$ cat config.mk
export PLATFORM = asap7
export DESIGN_NAME = mix8_unmix
export DESIGN_NICKNAME = d
export VERILOG_FILES = /design/src/rtl/mix8_pkg.sv /design/src/rtl/mix8_unmix_step.sv /design/src/rtl/mix8_unmix.sv
export SDC_FILE = /design/constraint.sdc
export NUM_CORES = 1
export LEC_CHECK = 0
export BUFFER_PORTS_ARGS = -buffer_cell BUFx4_ASAP7_75t_R
export CORE_MARGIN = 0.5
export CORE_UTILIZATION = 50
export CORNER = BC
export DETAILED_ROUTE_END_ITERATION = 6
export PLACE_DENSITY = 0.8
export SLEW_MARGIN = 20
export SYNTH_ARGS = -nofsm -noshare
export SYNTH_HDL_FRONTEND = slang
export SYNTH_SLANG_ARGS = --single-unit
$ cat constraint.sdc
# times in ps, capacitances in fF
create_clock -name clk -period 694 [get_ports clk]
set_clock_uncertainty 15 [all_clocks]
set_input_delay 104.1 -clock clk [delete_from_list [all_inputs] [get_ports clk]]
set_output_delay 104.1 -clock clk [all_outputs]
set_load 5 [all_outputs]
$ cat src/rtl/mix8_pkg.sv
// mix8_pkg: shared constants and types for the 8x32-bit ARX unmix datapath.
//   MIX8_WORDS / taps / shift : geometry of the forward mixing round
//   mix8_state_t              : eight 32-bit words, word i at bits [32i+31:32i]
//   mix8_unmix_st_e           : FSM states of mix8_unmix
//   mix8_op_e                 : word operation selected for mix8_unmix_step
package mix8_pkg;

    localparam int MIX8_WORDS     = 8;
    localparam int MIX8_XOR_TAP   = 3;
    localparam int MIX8_XOR_SHIFT = 16;
    localparam int MIX8_ADD_TAP   = 7;

    typedef logic [31:0] mix8_word_t;
    typedef mix8_word_t [MIX8_WORDS-1:0] mix8_state_t;

    typedef enum logic [1:0] {
        IDLE  = 2'd0,
        UNXOR = 2'd1,
        UNADD = 2'd2,
        DONE  = 2'd3
    } mix8_unmix_st_e;

    typedef enum logic {
        OP_XOR = 1'b0,
        OP_SUB = 1'b1
    } mix8_op_e;

endpackage

$ cat src/rtl/mix8_unmix_step.sv
// mix8_unmix_step: combinational single-word inverse operation.
//   state : full 8-word state register
//   idx   : word being restored
//   op    : OP_XOR undoes the shifted-xor step, OP_SUB undoes the add step
//   word  : new value for state[idx]
module mix8_unmix_step
    import mix8_pkg::*;
(
    input  mix8_state_t state,
    input  logic [2:0]  idx,
    input  mix8_op_e    op,
    output mix8_word_t  word
);

    // 3-bit adds wrap naturally, giving the (i+tap)%8 neighbours.
    logic [2:0] xor_idx;
    logic [2:0] add_idx;

    assign xor_idx = idx + 3'(MIX8_XOR_TAP);
    assign add_idx = idx + 3'(MIX8_ADD_TAP);

    always_comb begin
        word = state[idx];
        case (op)
            OP_XOR:  word = state[idx] ^ (state[xor_idx] << MIX8_XOR_SHIFT);
            OP_SUB:  word = state[idx] - state[add_idx];
            default: word = state[idx];
        endcase
    end

endmodule

$ cat src/rtl/mix8_unmix.sv
// mix8_unmix: iterative inverse of ROUNDS forward 8x32 ARX mixing rounds.
// One word is restored per clock, so a state takes 16*ROUNDS cycles.
//   clk, rst_n           : clock, async active-low reset
//   in_valid/in_ready    : mixed state handshake, in_data (256 bits)
//   out_valid/out_ready  : recovered state handshake, out_data (256 bits)
//   busy                 : high while unmixing (UNXOR or UNADD)
//   blk_cnt              : completed output handshakes, only when
//                          MIX8_UNMIX_CNT_EN is defined
module mix8_unmix
    import mix8_pkg::*;
#(
    parameter int ROUNDS = 4
) (
    input  logic         clk,
    input  logic         rst_n,
    input  logic         in_valid,
    output logic         in_ready,
    input  logic [255:0] in_data,
    output logic         out_valid,
    input  logic         out_ready,
    output logic [255:0] out_data,
    output logic         busy
`ifdef MIX8_UNMIX_CNT_EN
    ,
    output logic [31:0]  blk_cnt
`endif
);

    mix8_unmix_st_e st_q, st_n;
    logic [2:0]     idx_q, idx_n;
    logic [3:0]     rnd_q, rnd_n;
    mix8_state_t    data_q, data_n;
    mix8_op_e       op;
    mix8_word_t     step_word;

    mix8_unmix_step u_step (
        .state (data_q),
        .idx   (idx_q),
        .op    (op),
        .word  (step_word)
    );

    always_ff @(posedge clk or negedge rst_n) begin
        if (!rst_n) begin
            st_q   <= IDLE;
            idx_q  <= 3'd7;
            rnd_q  <= 4'd0;
            data_q <= '0;
        end else begin
            st_q   <= st_n;
            idx_q  <= idx_n;
            rnd_q  <= rnd_n;
            data_q <= data_n;
        end
    end

    // Each inverse pass walks idx from 7 down to 0: higher words are already
    // restored and lower words still hold their forward value.
    always_comb begin
        st_n   = st_q;
        idx_n  = idx_q;
        rnd_n  = rnd_q;
        data_n = data_q;
        op     = OP_XOR;
        case (st_q)
            IDLE: begin
                if (in_valid) begin
                    data_n = in_data;
                    idx_n  = 3'd7;
                    rnd_n  = 4'd0;
                    st_n   = UNXOR;
                end
            end
            UNXOR: begin
                op             = OP_XOR;
                data_n[idx_q]  = step_word;
                if (idx_q == 3'd0) begin
                    idx_n = 3'd7;
                    st_n  = UNADD;
                end else begin
                    idx_n = idx_q - 3'd1;
                end
            end
            UNADD: begin
                op             = OP_SUB;
                data_n[idx_q]  = step_word;
                if (idx_q == 3'd0) begin
                    if (rnd_q == 4'(ROUNDS - 1)) begin
                        st_n = DONE;
                    end else begin
                        rnd_n = rnd_q + 4'd1;
                        idx_n = 3'd7;
                        st_n  = UNXOR;
                    end
                end else begin
                    idx_n = idx_q - 3'd1;
                end
            end
            DONE: begin
                if (out_ready) st_n = IDLE;
            end
            default: st_n = IDLE;
        endcase
    end

    assign in_ready  = (st_q == IDLE);
    assign out_valid = (st_q == DONE);
    assign busy      = (st_q == UNXOR) || (st_q == UNADD);
    assign out_data  = data_q;

`ifdef MIX8_UNMIX_CNT_EN
    always_ff @(posedge clk or negedge rst_n) begin
        if (!rst_n)                        blk_cnt <= 32'd0;
        else if (out_valid && out_ready)   blk_cnt <= blk_cnt + 32'd1;
    end
`endif

endmodule

==> insert_results.sql <==
INSERT INTO impl_metrics (metric_group, metric, value, unit) VALUES
('outcome', 'result_of_the_run', 'finished clean', ''),
('worst_setup_path', 'cp_class', 'reg -> reg', ''),
('detailed_routing', 'drcViolationCount', '0', ''),
('placed_design', 'dpl_cell_area', '378.7', 'um^2'),
('clocking', 'total_of_hold_buffers_inserted_after_clock_tree_synthesis', '0', ''),
('layout', 'design.final.nets', '3336', ''),
('detailed_routing', 'post_drt_via_cell_ratio', '9.152', ''),
('grt', 'grt_overflow_total', '0', ''),
('logic_synthesis', 'post_synth_most_frequent_cells', 'INVx1_ASAP7_75t_R (279), DFFASRHQNx1_ASAP7_75t_R (265), OA21x2_ASAP7_75t_R (242), AO221x1_ASAP7_75t_R (227), OA211x2_ASAP7_75t_R (171)', ''),
('clocking', 'clk_root_buffer_cell', 'BUFx8_ASAP7_75t_R', ''),
('sta', 'final_hold_viol_count', '0', ''),
('die', 'die_height', '26.41', 'um'),
('worst_setup_path', 'worstPathArrival', '594', 'ps'),
('worst_setup_path', 'worstPathRequired', '730', 'ps'),
('clocking', 'clock_path_buffers', '3', ''),
('die', 'row_count', '93', ''),
('logic_synthesis', 'synth_cells', '2456', ''),
('logic_synthesis', 'yosysTopAreaCellShare', '31.12', '%'),
('detailed_routing', 'num_vias', '30340', ''),
('detailed_routing', 'firstDrtPassIters', '5', ''),
('worst_hold_path', 'worstHoldPathType', 'in -> async', ''),
('layout', 'post_route_cells_drive_above_1_share', '41.95', '%'),
('grt', 'grt_max_degree', '143', ''),
('clocking', 'worstSkewPairLatency', '70', 'ps'),
('clocking', 'number_of_clock_sinks', '265', ''),
('logic_synthesis', 'synthDominantAreaCellType', 'DFFASRHQNx1_ASAP7_75t_R', ''),
('worst_setup_path', 'rrSetupSlack', '135', 'ps'),
('placed_design', 'worst_slack_at_placement', '143.2', 'ps'),
('worst_setup_path', 'worstRegToRegCells', '13', ''),
('logic_synthesis', 'synth_cell_types', '47', ''),
('sta', 'fmax', '1790', 'MHz'),
('placed_design', 'globalplace.congestion', '0.6451', ''),
('worst_setup_path', 'crit_path_top_delay_cell', 'DFFASRHQNx1_ASAP7_75t_R', ''),
('grt', 'grt.total_usage', '19.25', '%'),
('worst_setup_path', 'regToRegEndpoint', 'out_data[21]$_DFFE_PN0P_', ''),
('die', 'die_width', '26.41', 'um'),
('die', 'core', '635.9', 'um^2'),
('sta', 'rsz0062_at_grt', 'false', ''),
('worst_setup_path', 'critical_path_start_type', 'flip-flop', ''),
('clocking', 'clock_slew_at_the_register_clock_pins_of_the_worst_setup_and_hold_paths', '14', 'ps'),
('layout', 'diodes', '0', ''),
('worst_setup_path', 'cpPeakStageDelay', '81', 'ps'),
('layout', 'count_of_non_filler_cells_in_the_finished_layout', '3315', ''),
('die', 'design.die.area', '697.5', 'um^2'),
('logic_synthesis', 'seq_area_frac_synth', '31.12', '%'),
('sta', 'max_slew_margin', '20.55', '%'),
('grt', 'via_count_of_the_first_global_routing_pass', '26570', ''),
('sta', 'setup_tns', '0', 'ps'),
('sta', 'report.final.setup_viol', '0', ''),
('logic_synthesis', 'synth.cell_area', '322.8', 'um^2'),
('sta', 'worst_pin_slew', '254.2', 'ps'),
('sta', 'layout_min_cycle_time', '558.6', 'ps'),
('logic_synthesis', 'yosys_warnings', '1', ''),
('die', 'start_util', '50.77', '%'),
('clocking', 'cts_repair_resize_count', '0', ''),
('layout', 'design_area', '386.5', 'um^2'),
('clocking', 'tritoncts.num_buffers', '16', ''),
('worst_setup_path', 'path_max_fanout', '47', ''),
('placed_design', 'hpwlAfterDp', '8154', 'um'),
('sta', 'worst_slack', '135.4', 'ps'),
('logic_synthesis', 'synth_area_per_cell', '0.1315', 'um^2'),
('worst_setup_path', 'cp-startpoint', 'idx_q[2]$_DFFE_PN1P_', ''),
('detailed_routing', 'drt_iter0_markers', '1384', ''),
('logic_synthesis', 'leading_cell_type_by_number_of_instances_after_synthesis', 'INVx1_ASAP7_75t_R', ''),
('logic_synthesis', 'register_bit_total_from_synthesis', '265', ''),
('clocking', 'postCtsSetupBuffers', '0', ''),
('placed_design', 'count_of_input_and_output_buffers', '518', ''),
('logic_synthesis', 'ys_async_sr_fraction', '100.0', '%'),
('detailed_routing', 'wl', '11670', 'um'),
('worst_setup_path', 'worst_setup_path_endpoint', 'out_data[21]$_DFFE_PN0P_', ''),
('layout', 'area_growth', '19.71', '%');
[layout by cell type (no fill, tap or decap), types with 42 or more instances in the layout]
master / instances
OR2x2_ASAP7_75t_R: 42
NAND2x1_ASAP7_75t_R: 162
TIEHIx1_ASAP7_75t_R: 265
DFFASRHQNx1_ASAP7_75t_R: 265
OR3x1_ASAP7_75t_R: 116
AO21x1_ASAP7_75t_R: 170
AO221x1_ASAP7_75t_R: 227
INVx1_ASAP7_75t_R: 277
NOR2x1_ASAP7_75t_R: 49
BUFx4_ASAP7_75t_R: 517
OA211x2_ASAP7_75t_R: 171
AND2x2_ASAP7_75t_R: 117
OA21x2_ASAP7_75t_R: 242
XNOR2x2_ASAP7_75t_R: 46
AND3x1_ASAP7_75t_R: 82
[kinds of logic after synthesis]
group | synth area share [%]
and+or+nand+nor | 17.55
AOI/OAI and AO/OA | 37.15
buffers and inverters | 9.222
DFF | 31.12
adders and majority gates | 1.120
xor gates and xnor gates | 3.825
other | 0.01355
[stage by stage]
| stage | util, % | hold slack, ps |
|---|---|---|
| 2_1_floorplan | - | 34.82 |
| 3_3_place_gp | 59.55 | 36.65 |
| 3_5_place_dp | 59.55 | 36.80 |
| 4_1_cts | 60.57 | 37.20 |
| 5_1_grt | 60.77 | 33.02 |
| 6_report | 60.77 | 31.90 |
[worst min path at each step]
stage	startpoint	to	cells past startpoint
detailed placement	out_data[157]$_DFFE_PN0P_	out_data[157]$_DFFE_PN0P_	2
floorplan	out_data[155]$_DFFE_PN0P_	out_data[155]$_DFFE_PN0P_	2
CTS	out_data[157]$_DFFE_PN0P_	out_data[157]$_DFFE_PN0P_	2
global placement	out_data[157]$_DFFE_PN0P_	out_data[157]$_DFFE_PN0P_	2
finish	rst_n	out_data[1]$_DFFE_PN0P_	2
global route	rst_n	out_data[1]$_DFFE_PN0P_	2
[flip-flops by register name, indices dropped and copies added (netlist names)]
signal,flops
out_data,256
idx_q,3
st_q,2
rnd_q,4
[final cells by class]
class	instances	area [um^2]
Clock buffer	22	5.949
Clock inverter	3	0.5103
Fill cell	3319	249.5
Inverter	280	12.31
Multi-Input combinational cell	1705	192.5
Sequential cell	265	100.5
Tap cell	233	6.794
Tie cell	265	11.59
Timing Repair Buffer	542	56.32
[per-layer routing]
| metal | wire [um] | vias to the layer above | global-route usage, % |
|---|---|---|---|
| M1 | - | 9930 | - |
| M2 | 3285 | 15890 | 42.57 |
| M3 | 5599 | 3892 | 39.48 |
| M4 | 2185 | 603 | 6.733 |
| M5 | 586 | 18 | 5.425 |
| M6 | 11 | 6 | 0.07227 |
| M7 | 6 | - | 0.1035 |
[critical path: cells and delay by family, from the launching register on]
family | cells | cell delay (ps)
DFF | 1 | 81
and+or+nand+nor | 5 | 153
buffers and inverters | 1 | 35
xor gates and xnor gates | 3 | 136
AOI/OAI and AO/OA | 4 | 92
Power is left out: the tool's default activity adds up to more than one toggle a clock period on the data nets, which glitch-free logic cannot reach.
